<file path="config.mk">
export PLATFORM = ihp-sg13g2
export DESIGN_NAME = sata_dma_engine
export DESIGN_NICKNAME = d
export VERILOG_FILES = /design/src/rtl/sata_dma_engine.sv
export SDC_FILE = /design/constraint.sdc
export NUM_CORES = 1
export LEC_CHECK = 0
export BUFFER_PORTS_ARGS = -buffer_cell sg13g2_buf_2
export CORE_UTILIZATION = 60
export DETAILED_ROUTE_END_ITERATION = 8
export GPL_TIMING_DRIVEN = 0
export PLACE_DENSITY = 0.85
export SLEW_MARGIN = 20
export SYNTH_ARGS = -nofsm -noshare
export SYNTH_HDL_FRONTEND = slang
export SYNTH_SLANG_ARGS = --single-unit
</file>
<file path="constraint.sdc">
create_clock -name sys_clk -period 3.5 [get_ports sys_clk]
set_input_delay 0.525 -clock sys_clk [delete_from_list [all_inputs] [get_ports sys_clk]]
set_output_delay 0.525 -clock sys_clk [all_outputs]
set_load 0.01 [all_outputs]
</file>
<file path="src/rtl/sata_dma_engine.sv">
// Splits one DMA descriptor into aligned MPI bursts of at most 2^C_BURST_LOG2 words,
// with a single burst outstanding, and pulses dma_ack when the descriptor retires.
module sata_dma_engine #(
  parameter int unsigned C_BURST_LOG2 = 4,
  parameter int unsigned C_PORT       = 0
) (
  input  logic                  sys_clk,
  input  logic                  sys_rst,
  input  logic                  dma_req,
  input  logic [31:0]           dma_address,
  input  logic [15:0]           dma_length,
  input  logic                  dma_wrt,
  output logic                  dma_ack,
  output logic                  dma_busy,
  output logic                  dma_err,
  output logic                  mem_req,
  input  logic                  mem_gnt,
  output logic [31:0]           mem_addr,
  output logic [C_BURST_LOG2:0] mem_len,
  output logic                  mem_wr,
  output logic [1:0]            mem_port,
  input  logic                  mem_done,
  input  logic                  mem_err
);
  localparam int B = C_BURST_LOG2;

  typedef enum logic [2:0] {S_IDLE, S_CALC, S_ISSUE, S_WAIT, S_DONE} state_e;

  state_e      state_q, state_d;
  logic [29:0] cur_addr_q, cur_addr_d;
  logic [13:0] rem_q, rem_d;
  logic        wrt_q, wrt_d;
  logic        err_q, err_d;
  logic [31:0] mem_addr_q, mem_addr_d;
  logic [B:0]  mem_len_q, mem_len_d;
  logic [B:0]  room;
  logic [B:0]  len;
  logic        unused_lsbs;

  // Words left before the next aligned burst boundary; a burst is clipped there.
  assign room = {1'b1, {B{1'b0}}} - {1'b0, cur_addr_q[B-1:0]};
  assign len  = (rem_q < 14'(room)) ? rem_q[B:0] : room;

  assign unused_lsbs = ^{dma_address[1:0], dma_length[1:0]};

  always_comb begin
    state_d    = state_q;
    cur_addr_d = cur_addr_q;
    rem_d      = rem_q;
    wrt_d      = wrt_q;
    err_d      = err_q;
    mem_addr_d = mem_addr_q;
    mem_len_d  = mem_len_q;
    unique case (state_q)
      S_IDLE: if (dma_req) begin
        cur_addr_d = dma_address[31:2];
        rem_d      = dma_length[15:2];
        wrt_d      = dma_wrt;
        err_d      = 1'b0;
        state_d    = S_CALC;
      end
      S_CALC: begin
        if (rem_q == '0) begin
          state_d = S_DONE;
        end else begin
          mem_addr_d = {cur_addr_q, 2'b00};
          mem_len_d  = len;
          state_d    = S_ISSUE;
        end
      end
      S_ISSUE: if (mem_gnt) begin
        cur_addr_d = cur_addr_q + 30'(mem_len_q);
        rem_d      = rem_q - 14'(mem_len_q);
        state_d    = S_WAIT;
      end
      S_WAIT: if (mem_done) begin
        // A failed burst retires the whole descriptor; later bursts are dropped.
        if (mem_err) begin
          err_d   = 1'b1;
          state_d = S_DONE;
        end else if (rem_q == '0) begin
          state_d = S_DONE;
        end else begin
          state_d = S_CALC;
        end
      end
      S_DONE:  state_d = S_IDLE;
      default: state_d = S_IDLE;
    endcase
  end

  always_ff @(posedge sys_clk) begin
    if (sys_rst) begin
      state_q    <= S_IDLE;
      cur_addr_q <= '0;
      rem_q      <= '0;
      wrt_q      <= 1'b0;
      err_q      <= 1'b0;
      mem_addr_q <= '0;
      mem_len_q  <= '0;
    end else begin
      state_q    <= state_d;
      cur_addr_q <= cur_addr_d;
      rem_q      <= rem_d;
      wrt_q      <= wrt_d;
      err_q      <= err_d;
      mem_addr_q <= mem_addr_d;
      mem_len_q  <= mem_len_d;
    end
  end

  assign dma_ack  = (state_q == S_DONE);
  assign dma_busy = (state_q != S_IDLE);
  assign dma_err  = err_q;
  assign mem_req  = (state_q == S_ISSUE);
  assign mem_addr = mem_addr_q;
  assign mem_len  = mem_len_q;
  assign mem_wr   = wrt_q;
  assign mem_port = 2'(C_PORT);
endmodule

</file>
# == Word-level counts from Yosys, hierarchy flattened ==
# Cells that the tools add are included.
# word_totals
ff_bits,84
output_inout_bits,44
wordCells,48
in_bits,55
# classes
bitwise_logic,1
n_eq_ne,8
n_mux,18
reduce_logical,10
n_addsub,3
n_lt_le_gt_ge,1
# ops
op,count
$mux W30,2
$pmux W30 S2,1
$add A30 B5 Y30,1
$mux W14,2
$pmux W14 S2,1
$mux W3,6
$logic_not A14 Y1,1
$lt A14 B5 Y1,1
$sub A14 B5 Y14,1
$pmux W3 S4,1
$eq A3 B2 Y1 const B,2
$ne A2 B2 Y1 const B,3
$reduce_and A3 Y1,2
$mux W5,1
$sub A5 B4 Y5 const A,1
$reduce_and A2 Y1,2
$reduce_and A4 Y1,1
$reduce_bool A2 Y1,2
$eq A3 B1 Y1 const B,1
$eq A3 B3 Y1 const B,1
$logic_not A3 Y1,1
$mux W1,3
$reduce_bool A3 Y1,1
$ne A2 B1 Y1 const B,1
other kinds (2),2

# == Logic depth before layout (Yosys ltp) ==
# Gate-level depths: netlist of run 1.
# depth
word_depth,5
mapped_depth,10
depth_no_buf,7

# == Worst setup path before layout of run 1 ==
# OpenSTA, ideal clock, no wires.
# synth_path
kind,input-to-reg
from,input dma_req
to,register cur_addr_q[28]
setup_slack_ps,2104
setup_ps,138
path_stages,8
t_required_ps,3362
path_buffers,3
t_arrival_ps,1257
cell_sequence,mux2_1 > nand2_1 > buf_2 > nor2_1 > buf_8 > buf_2 > a21oi_1 > a221oi_1
# synth_between
elab_chain_cells,2
# synth_lines
item,line_no,text
"start, declared",9,"input logic dma_req,"
$ne A2 B2 Y1 (no line),--,
$reduce_and A3 Y1 (no line),--,
"end signal, assigned",103,cur_addr_q <= cur_addr_d;
"end, declared",30,"logic [29:0] cur_addr_q, cur_addr_d;"
# No other way between the ends.
# A chain may end at the register's enable or synchronous reset.

# == Worst setup path after layout of run 1 ==
# layout_path
from,register state_q[2]
to,output mem_req
# layout_between
elab_chain_cells,1
# layout_lines
item,line_no,text
"start, declared",29,"state_e state_q, state_d;"
"start signal, assigned",102,state_q <= state_d;
$eq A3 B2 Y1,115,assign mem_req = (state_q == S_ISSUE);
"end, declared",16,"output logic mem_req,"
# No other way between the ends.

==> metrics.txt, run 1 <==
outcome=complete, but fails checks; failing checks=max-fanout violations; core area=0.0168 mm2; worst IR drop on VDD=0.00584 V; # IOs=99; drt pass-1 iters=5; Netlist Area Pre-Place=0.0104 mm2; sequential share of power=51.1%; global-route wire length before repair=42.4 mm; Die ar.=0.0277 mm2; Most used DFF post-synth=dfrbpq_1; vias in the first global route=5,940; clk buf depth=2; unrepaired setup endpoints after global routing=no; TritonCTS sink count=84; Worst Setup End Kind=output port; largest net degree at the start of global routing=17; ANT nets after route=0; synth warn=1; setup TNS=0 ns; Startpoint Class=flop; wl on Metal2=12.8 mm; hpwl dp=22.0 mm; Clock power frac=21.7%; CTS tree=built; endpoints failing setup=0; post-place instance area=0.0122 mm2; total track usage=13.6%; die height=166 um; synth top area cells=dfrbpq_1 (40%), nand2_1 (7.8%), a21oi_1 (7.4%); effective utilization at floorplan=61.5%; Worst-path clk slew=0.04 ns; Synth top area share=39.7%; Via density=6.40; total number of vias=6,102; Final Wtd Congestion=0.505; Metal3 WL=11.7 mm; r2r worst-path depth=13; Max Fclk=431 MHz; Layout area overhead=21.9%; Int Power=2.12 mW; remaining global-route overflow=0; cell area after layout=0.0126 mm2; power consumption=2.93 mW; CP Max Fanout=8; Max Slew Vio Count=0; register area share after synthesis=39.7%; overall routed net length=27.5 mm; Worst Path Required=2.97 ns; Syn Inst Count=697; critical path arrival=1.80 ns; # H-tree levels=4; Top Metal Used=Metal5; max-fanout violation count=1; largest area contributor in the netlist=dfrbpq_1; Hold Crit Depth=2; Leak Pwr=333 nW; sw power=0.810 mW; Std-Cell Rows=34; initial antenna violation count=0; Avg Inst Size Synth=14.9 um2; # hold bufs at CTS=0; normalized max-slew margin=84.5%; worst skew pair latency=0.35 ns; Initial DRC Count=654; worst min path class=reg -> reg; Comb power frac=27.2%; switching share of power=27.6%; residual DRC count=0; Final min period=2.32 ns; Synth cell types=41; Clock Tree Root=buf_4; number of I/O port buffers=89; clk_skew=0.0130 ns; final cycle utilization of the critical path=66.3%; share of cells above drive strength 1=18.4%; die width=166 um; Final nets=998; critical path class=reg -> out; CTS buffer count=17; per-cell routed wire length=28.9 um; Tapcell Cnt=0; # diodes=0; Worst Max-Slew Pin Slew=0.389 ns; Post-CTS Setup Bufs=0; Post-CTS Resized=0; register bit total from synthesis=84; PwrDens=232 mW/mm2; max cap viols=0; DR WL Metal4=2.92 mm; Final Hold Fails=0
## placed cells by master (no fill, tap or decap), types with 14 or more instances in the layout
master	count
buf_1	68
and3_1	15
buf_4	15
tiehi	84
inv_1	28
nor2b_1	15
dfrbpq_1	84
nand3_1	25
a21o_1	24
nor2_1	30
buf_8	33
mux2_1	18
a22oi_1	21
nand2_1	112
nor3_1	28
and2_1	14
a21oi_1	84
buf_2	111
o21ai_1	40
## area by class of cell
class | count | area [um2]
plain buffers | 70 | 965
clock buffers | 17 | 392
clock inverters | 12 | 65.3
fillers | 804 | 4210
inverters | 18 | 105
multi-input cells | 523 | 5160
flip-flops and latches | 84 | 4120
tie cells | 88 | 639
repair buffers | 141 | 1180
## power by group through the flow
stage | combinational (mW) | sequential (mW) | clock, mW
2_1_floorplan | 0.517 | 1.50 | 0
3_3_place_gp | 0.699 | 1.50 | 0
3_5_place_dp | 0.773 | 1.51 | 0
4_1_cts | 0.777 | 1.50 | 0.641
5_1_grt | 0.865 | 1.50 | 0.683
6_report | 0.798 | 1.50 | 0.635
## critical path: stages, from the launching register on
cell      delay, ns
dfrbpq_1       0.17
buf_4          0.09
nand2b_1       0.12
nand2b_1       0.11
buf_4          0.12
inv_4          0.03
buf_8          0.07
buf_1          0.20
buf_2          0.15
buf_1          0.24
buf_2          0.16
## cell families after synthesis
| kind of cell | after synthesis | synth area share (%) |
|---|---|---|
| and+or+nand+nor | 315 | 27.7 |
| xor gates and xnor gates | 10 | 1.40 |
| other | 2 | 0.140 |
| buffers and inverters | 88 | 10.3 |
| muxes | 18 | 3.15 |
| DFF | 84 | 39.7 |
| AOI/OAI and AO/OA | 180 | 17.5 |
## synth_stat cells (2+ instances only)
| cell type | n |
|---|---|
| and2_1 | 14 |
| a21o_1 | 24 |
| and4_1 | 4 |
| nor2b_1 | 15 |
| buf_8 | 17 |
| nand2_1 | 112 |
| xnor2_1 | 7 |
| or4_1 | 6 |
| nor3_1 | 28 |
| and3_1 | 15 |
| a21oi_1 | 84 |
| buf_1 | 16 |
| mux2_1 | 18 |
| inv_1 | 16 |
| a221oi_1 | 10 |
| nor2_1 | 30 |
| nand3b_1 | 5 |
| xor2_1 | 3 |
| nand2b_1 | 12 |
| nor4_2 | 3 |
| buf_2 | 22 |
| dfrbpq_1 | 84 |
| nand3_1 | 25 |
| nand2_2 | 2 |
| or2_1 | 8 |
| buf_4 | 14 |
| or3_1 | 6 |
| o21ai_1 | 40 |
| nand4_1 | 11 |
| nor3_2 | 4 |
| a22oi_1 | 21 |
| nor4_1 | 12 |
## routing by layer
| metal | up-vias | global-route usage (%) |
|---|---|---|
| Metal5 | - | 0 |
| Metal3 | 433 | 20.0 |
| Metal1 | 2926 | - |
| Metal4 | 17 | 2.31 |
| Metal2 | 2726 | 34.0 |
## stage by stage
step                      hold slack (ns)  setup slack [ns]  utilization, %  std cells
final                               0.296              1.18            75.0        953
after global routing                0.303              1.03            75.0        953
after CTS                           0.301              1.16            75.0        953
after detailed placement            0.285              1.25            72.3        924
after global placement              0.283              1.84            70.0        872
after floorplan                     0.281              2.10               -        783
## sequential cells by signal (all words and copies together), names as in the netlist
signal,flops
mem_wr,1
mem_addr,30
dma_err,1
rem_q,14
state_q,3
mem_len,5
cur_addr_q,30
## final timing paths
check                     startpoint                     endpoint  slack [ns]
max          state_q[2]$_SDFFE_PP0P_                      mem_req        1.18
min             dma_err$_SDFFE_PP0P_         dma_err$_SDFFE_PP0P_        0.30
max reg2reg  state_q[1]$_SDFFE_PP0P_  cur_addr_q[28]$_SDFFE_PP0P_        1.31
min reg2reg     dma_err$_SDFFE_PP0P_         dma_err$_SDFFE_PP0P_        0.30
Note: power is estimated with default switching activity, not from simulation.
==> inputs of run 2 (changes only) <==
- CORE_UTILIZATION: 60 -> 58
- PLACE_DENSITY: 0.85 -> 0.82
- clock period: 3.5 -> 2.3 ns (I/O delays scaled with it)
==> run 2 against run 1 <==
  * The flow still finishes with violations (max-fanout violations)
  * Cell count is the same
  * First-iteration DRC count down 0.46%
  * Critical path depth up 3
  * Sequential power up 52%
  * Flip-flop and latch count did not move
  * Die area increased by 2.7%
  * Global-route usage shrank 0.20 points
  * Wire length rose by 1.7%
  * Combinational power rose by 53%
  * Non-clock buffer count stayed put
==> metrics.txt, run 2 (same netlist as run 1, synthesis figures left out) <==
total track usage=13.4% (was 13.6%); ANT nets after route=0 (unchanged); number of I/O port buffers=89 (unchanged); Layout area overhead=21.9% (about the same); Fillers=845 (was 804); die width=169 um (was 166 um); wl on Metal2=13.0 mm (was 12.8 mm); max-fanout violation count=1 (unchanged); PwrDens=354 mW/mm2 (was 232 mW/mm2); Crit-path slowest cell=buf_1 (unchanged); die height=169 um (was 166 um); commonest non-fill, non-tap cell in the layout=buf_2 (was nand2_1); Worst path depth=13 (was 10); share of cells above drive strength 1=18.6% (was 18.4%); cell area after layout=0.0126 mm2 (about the same); per-cell routed wire length=29.4 um (was 28.9 um); Clock Tree Root=buf_4 (unchanged); Die ar.=0.0285 mm2 (was 0.0277 mm2); worst IR drop on VDD=0.0146 V (was 0.00584 V); drt pass-1 iters=4 (was 5); total number of vias=6,102 (unchanged); worst skew pair latency=0.34 ns (was 0.35 ns); Final nets=998 (unchanged); crit-path cells=buf_4 > buf_1 > mux2_1 > nand2_1 > buf_2 > buf_1 > nor2_1 > buf_8 > buf_1 > buf_2 > buf_2 > a22oi_1 > a21oi_1 (was buf_4 > nand2b_1 > nand2b_1 > buf_4 > inv_4 > buf_8 > buf_1 > buf_2 > buf_1 > buf_2); core area=0.0171 mm2 (was 0.0168 mm2); Post-CTS Setup Bufs=0 (unchanged); Post-CTS Resized=0 (unchanged); Startpoint Class=flop (unchanged); post-place instance area=0.0122 mm2 (unchanged); CTS buffer count=17 (unchanged); Initial DRC Count=651 (was 654); # hold bufs at CTS=0 (unchanged); TritonCTS sink count=84 (unchanged); Worst-path clk slew=0.04 ns (about the same); # H-tree levels=4 (unchanged); fin util=73.9% (was 75.0%); hpwl dp=22.3 mm (was 22.0 mm); CP delay by family, top=buffers and inverters (unchanged); critical path class=reg -> reg (was reg -> out); CTS tree=built (unchanged); most frequent cells in the layout=buf_2 (113), nand2_1 (112), a21oi_1 (84), dfrbpq_1 (84), tiehi (84) (was nand2_1 (112), buf_2 (111), a21oi_1 (84), dfrbpq_1 (84), tiehi (84)); Std-Cell Rows=34 (unchanged); setup TNS=0 ns (unchanged); Hold Crit Depth=3 (was 2); Tapcell Cnt=0 (unchanged); global-route wire length before repair=42.2 mm (was 42.4 mm); # IOs=99 (unchanged); failing checks=max-fanout violations (unchanged); Final min period=2.12 ns; Max Slew Vio Count=0 (unchanged); Final Wtd Congestion=0.507 (was 0.505); endpoints failing setup=0 (unchanged); power consumption=4.47 mW (was 2.93 mW); overall routed net length=28.0 mm (was 27.5 mm); # diodes=0 (unchanged); residual DRC count=0 (unchanged); effective utilization at floorplan=60.6% (was 61.5%); Metal3 WL=12.1 mm (was 11.7 mm); r2r worst-path depth=13 (unchanged); Leak Pwr=345 nW (was 333 nW); WHS=0.171 ns (was 0.296 ns); clk_skew=0.00660 ns (was 0.0130 ns); Crit path largest cell delay=0.20 ns (was 0.24 ns); Final Hold Fails=0 (unchanged); Buf/Inv on CP=8 (unchanged); Worst Max-Slew Pin Slew=0.387 ns (was 0.389 ns); largest net degree at the start of global routing=17 (unchanged); Worst Setup End Kind=flop (was output port); critical path arrival=2.31 ns (was 1.80 ns); initial antenna violation count=0 (unchanged); outcome=complete, but fails checks (unchanged); normalized max-slew margin=84.6% (was 84.5%); Worst Path Required=2.50 ns (was 2.97 ns); Max Fclk=472 MHz; CP Max Fanout=8 (unchanged); unrepaired setup endpoints after global routing=no (unchanged); final cycle utilization of the critical path=92.1%; remaining global-route overflow=0 (unchanged); worst min path class=in -> reg (was reg -> reg); clk buf depth=2 (unchanged); max cap viols=0 (unchanged); vias in the first global route=5,852 (was 5,940); Via density=6.40 (unchanged); DR WL Metal4=2.84 mm (was 2.92 mm)
run 2: report_power, final:
group / switching, mW / internal [mW]
Clock: 0.423 / 0.541
Sequential: 0.0974 / 2.18
Combinational: 0.719 / 0.503
Total: 1.24 / 3.23
run 2: stage by stage:
stage | cells | worst slack (ns)
finish | 953 | 0.182
global route | 953 | 0.0560
CTS | 953 | 0.125
detailed placement | 924 | 0.145
global placement | 872 | 0.809
floorplan | 783 | 0.970
run 2: routing by layer:
layer   share of wire, %  vias up  GRT usage (%)
Metal4                10       20           1.81
Metal5              0.27        -              0
Metal1                 -     2921              -
Metal3                43      405           20.2
Metal2                46     2756           33.2
run 2: layout make-up:
cell class	count	area [um2]	share of cell area, %
flip-flops and latches	84	4120	32.6
clock buffers	17	392	3.10
repair buffers	141	1190	9.41
plain buffers	70	965	7.64
tie cells	88	639	5.06
clock inverters	12	65.3	0.517
inverters	18	105	0.833
multi-input cells	523	5160	40.9
run 2: worst paths after layout:
check	endpoint	slack, ns	start
max	rem_q[11]$_SDFFE_PP0P_	0.18	state_q[1]$_SDFFE_PP0P_
min	cur_addr_q[15]$_SDFFE_PP0P_	0.17	dma_address[17]
max reg2reg	rem_q[11]$_SDFFE_PP0P_	0.18	state_q[1]$_SDFFE_PP0P_
min reg2reg	mem_addr[30]$_SDFFE_PP0P_	0.30	mem_addr[30]$_SDFFE_PP0P_
run 2: worst register-to-register path, delay by kind of cell, from the launching register on:
family / cells / stage delay [ns]
multiplexers: 1 / 0.16
AND/OR/NAND/NOR: 2 / 0.20
buffers and inverters: 8 / 1.21
flip-flops: 1 / 0.19
AO/OA/AOI/OAI: 2 / 0.21
==> inputs of run 3 (changes only) <==
- ABC_AREA: unset -> 1
- CORE_UTILIZATION: 58 -> 40
- GPL_TIMING_DRIVEN: 0 -> 1
- PLACE_DENSITY: 0.82 -> unset
==> run 3 against run 2 <==
  * The run still ends with max-fanout violations unresolved
  * Clock skew fell by 0.0030 ns
  * Register-to-register slack got worse by 0.15 ns
  * Die area rose by 18%
  * Non-clock buffer count down 47
  * Critical endpoint is now cur_addr_q[28]$_SDFFE_PP0P_
  * Sequential share of layout area up 4.0 points
  * Power up 56%
  * Count of clock-buffer cells in the layout stayed put
  * Largest power group unchanged
  * Critical path type unchanged
==> metrics.txt, run 3 <==
PwrDens=620 mW/mm2 (was 354 mW/mm2); share of cells above drive strength 1=16.5% (was 18.6%); critical path arrival=2.44 ns (was 2.31 ns); Critical R2R Launch=cur_addr_q[1]$_SDFFE_PP0P_ (was state_q[1]$_SDFFE_PP0P_); # IOs=99 (unchanged); Hold Crit Depth=2 (was 3); largest area contributor in the netlist=dfrbpq_1 (unchanged); Most used DFF post-synth=dfrbpq_1 (unchanged); ANT nets after route=0 (unchanged); register area=0.00412 mm2 (about the same); most frequent cells in the layout=a21oi_1 (101), buf_2 (94), o21ai_1 (85), tiehi (84), inv_1 (83) (was buf_2 (113), nand2_1 (112), a21oi_1 (84), dfrbpq_1 (84), tiehi (84)); Final min period=2.27 ns (was 2.12 ns); reg-to-reg endpoint=cur_addr_q[28]$_SDFFE_PP0P_ (was rem_q[11]$_SDFFE_PP0P_); DP Worst Slack=0.0351 ns (was 0.145 ns); top-count cell post-synth=a21oi_1 (was nand2_1); global-route wire length before repair=29.6 mm (was 42.2 mm); Initial DRC Count=179 (was 651); # diodes=0 (unchanged); max-fanout violation count=1 (unchanged); Commonest cells post-synth=a21oi_1 (104), o21ai_1 (85), dfrbpq_1 (84), inv_1 (71), nand2_1 (68) (was nand2_1 (112), a21oi_1 (84), dfrbpq_1 (84), o21ai_1 (40), nor2_1 (30)); Metal3 WL=8.41 mm (was 12.1 mm); fin util=53.0% (was 73.9%); remaining global-route overflow=0 (unchanged); Final Hold Fails=0 (unchanged); # H-tree levels=4 (unchanged); critical path class=reg -> reg (unchanged); failing checks=max-fanout violations (unchanged); per-cell routed wire length=22.4 um (was 29.4 um); initial antenna violation count=0 (unchanged); CTS tree=built (unchanged); PnR worst setup slack=0.0339 ns (was 0.182 ns); non-filler cells, final=842 (was 953); Final nets=887 (was 998); register bit total from synthesis=84 (unchanged); drt pass-1 iters=4 (unchanged); total track usage=7.70% (was 13.4%); synth warn=1 (unchanged); TritonCTS sink count=84 (unchanged); Final Wtd Congestion=0.509 (was 0.507); register area share after synthesis=46.6% (was 39.7%); effective utilization at floorplan=41.6% (was 60.6%); number of I/O port buffers=90 (was 89); internal reg-to-reg setup slack=0.03 ns (was 0.18 ns); max cap viols=0 (unchanged); die width=184 um (was 169 um); overall routed net length=18.9 mm (was 28.0 mm); wl on Metal2=9.95 mm (was 13.0 mm); Crit-path slowest cell=dfrbpq_2 (was buf_1); Avg Inst Size Synth=14.6 um2 (was 14.9 um2); Worst Max-Slew Pin Slew=0.305 ns (was 0.387 ns); area of the multi-input gates=0.00391 mm2 (was 0.00516 mm2); r2r worst-path depth=18 (was 13); clk buf depth=2 (unchanged); residual DRC count=0 (unchanged); clk_skew=0.00361 ns (was 0.00660 ns); Synth cell types=32 (was 41); Synth top area share=46.6% (was 39.7%); CP Max Fanout=5 (was 8); Worst-path clk slew=0.03 ns (was 0.04 ns); placed insts=804 (was 924); Tapcell Cnt=0 (unchanged); Layout area overhead=27.5% (was 21.9%); Netlist Area Pre-Place=0.00883 mm2 (was 0.0104 mm2); Max Fclk=441 MHz (was 472 MHz); commonest non-fill, non-tap cell in the layout=a21oi_1 (was buf_2); vias in the first global route=4,724 (was 5,852); total number of vias=4,606 (was 6,102); endpoints failing setup=0 (unchanged); Worst Hold End=state_q[2]$_SDFFE_PP0P_ (was cur_addr_q[15]$_SDFFE_PP0P_); CTS buffer count=17 (unchanged); Startpoint Class=flop (unchanged); hpwl dp=14.9 mm (was 22.3 mm); worst skew pair latency=0.30 ns (was 0.34 ns); Crit path largest cell delay=0.21 ns (was 0.20 ns); Worst Path Required=2.47 ns (was 2.50 ns); die height=184 um (was 169 um); outcome=complete, but fails checks (unchanged); DR WL Metal4=443 um (was 2.84 mm); final cycle utilization of the critical path=98.5% (was 92.1%); Max Slew Vio Count=0 (unchanged); Clock Tree Root=buf_8 (was buf_4); worst IR drop on VDD=0.0237 V (was 0.0146 V); normalized max-slew margin=87.8% (was 84.6%); Syn Inst Count=606 (was 697); Fillers=1,274 (was 845); Leak Pwr=671 nW (was 345 nW); core area=0.0212 mm2 (was 0.0171 mm2); Worst Setup End Kind=flop (unchanged); Die ar.=0.0337 mm2 (was 0.0285 mm2); crit-path cells=nor2_2 > o21ai_1 > nand2_2 > nand2_2 > nand2_2 > nand2_2 > nand4_1 > nor3_2 > nand4_1 > nor3_2 > nand3_1 > nor3_2 > nand3_1 > buf_2 > nor3_2 > xor2_1 > o21ai_1 > a21oi_1 (was buf_4 > buf_1 > mux2_1 > nand2_1 > buf_2 > buf_1 > nor2_1 > buf_8 > buf_1 > buf_2 > buf_2 > a22oi_1 > a21oi_1); Std-Cell Rows=38 (was 34); Via density=5.47 (was 6.40); worst min path class=in -> reg (unchanged); hold path start=sys_rst (was dma_address[17]); largest net degree at the start of global routing=17 (unchanged); unrepaired setup endpoints after global routing=yes (was no); synth top area cells=dfrbpq_1 (47%), a21oi_1 (11%), o21ai_1 (8.7%) (was dfrbpq_1 (40%), nand2_1 (7.8%), a21oi_1 (7.4%))
==> run 3: changes by cell type after synthesis, sizes merged, moves of 13 or more <==
cell and delta:
o21ai +45, a22oi -20, a21oi +20, nor3 -21, nor4 -13, xnor2 +14
nand3 -16, and2 -14, inv +57, nand2 -40, mux2 -18, and3 -14
buf -28
==> run 3: power by group <==
part	switching [mW]	total [mW]	internal [mW]
Sequential	0.289	3.09	2.80
Clock	0.487	1.54	1.06
Combinational	1.45	2.35	0.906
==> run 3: worst max-delay path: cells and delay by family (launching register included) <==
| kind | cells | cell delay (ns) |
|---|---|---|
| buffers and inverters | 1 | 0.12 |
| flip-flops | 1 | 0.21 |
| XOR/XNOR | 1 | 0.14 |
| AO/OA/AOI/OAI | 3 | 0.30 |
| AND/OR/NAND/NOR | 13 | 1.35 |
==> run 3: layer usage <==
layer,global-route usage [%],up-vias,part of all wire (%)
Metal5,0,-,0.30
Metal4,0,2,2.3
Metal3,12.3,73,45
Metal2,19.2,2048,53
Metal1,-,2483,-
==> run 3: area by class of cell <==
type	count	share of cell area, %
Multi-Input combinational cell	402	34.7
Tie cell	88	5.67
Timing Repair Buffer	164	12.1
Clock buffer	17	6.66
Clock inverter	12	0.580
Inverter	75	3.69
Sequential cell	84	36.6
==> run 3: worst max path at each step <==
stage / startpoint / slack, ns / to
floorplan: cur_addr_q[0]$_SDFFE_PP0P_ / -0.06 / cur_addr_q[29]$_SDFFE_PP0P_
detailed placement: mem_len[1]$_SDFFE_PP0P_ / 0.04 / cur_addr_q[29]$_SDFFE_PP0P_
finish: cur_addr_q[1]$_SDFFE_PP0P_ / 0.03 / cur_addr_q[28]$_SDFFE_PP0P_
global route: cur_addr_q[1]$_SDFFE_PP0P_ / -0.17 / cur_addr_q[29]$_SDFFE_PP0P_
global placement: mem_len[1]$_SDFFE_PP0P_ / 0.06 / cur_addr_q[29]$_SDFFE_PP0P_
CTS: mem_len[1]$_SDFFE_PP0P_ / 0.01 / cur_addr_q[29]$_SDFFE_PP0P_
==> run 3: kinds of logic (layout without fill, tap and decap cells) <==
logic type / Yosys count / count (layout) / synth area share [%]
buffers and inverters: 118 / 268 / 9.49
other: 2 / 88 / 0.164
XOR/XNOR: 25 / 25 / 4.11
flip-flops: 84 / 84 / 46.6
AO/OA/AOI/OAI: 229 / 229 / 25.6
AND/OR/NAND/NOR: 148 / 148 / 14.1
==> run 3: repair_timing <==
item | CTS | global route
endpoints found under the setup margin | 0 | 11
resized for setup | 0 | 12
setup buffers | 0 | 9
hold buffers | 0 | 0
==> run 3: stage by stage <==
stage,instance area [um2],total power [mW],hold WS [ns],TNS (ns)
3_5_place_dp,10300,5.39,0.280,0
2_1_floorplan,9450,4.62,0.283,-0.239
4_1_cts,11100,6.97,0.225,0
3_3_place_gp,10300,5.32,0.276,0
5_1_grt,11300,7.43,0.227,-0.833
6_report,11300,6.98,0.249,0
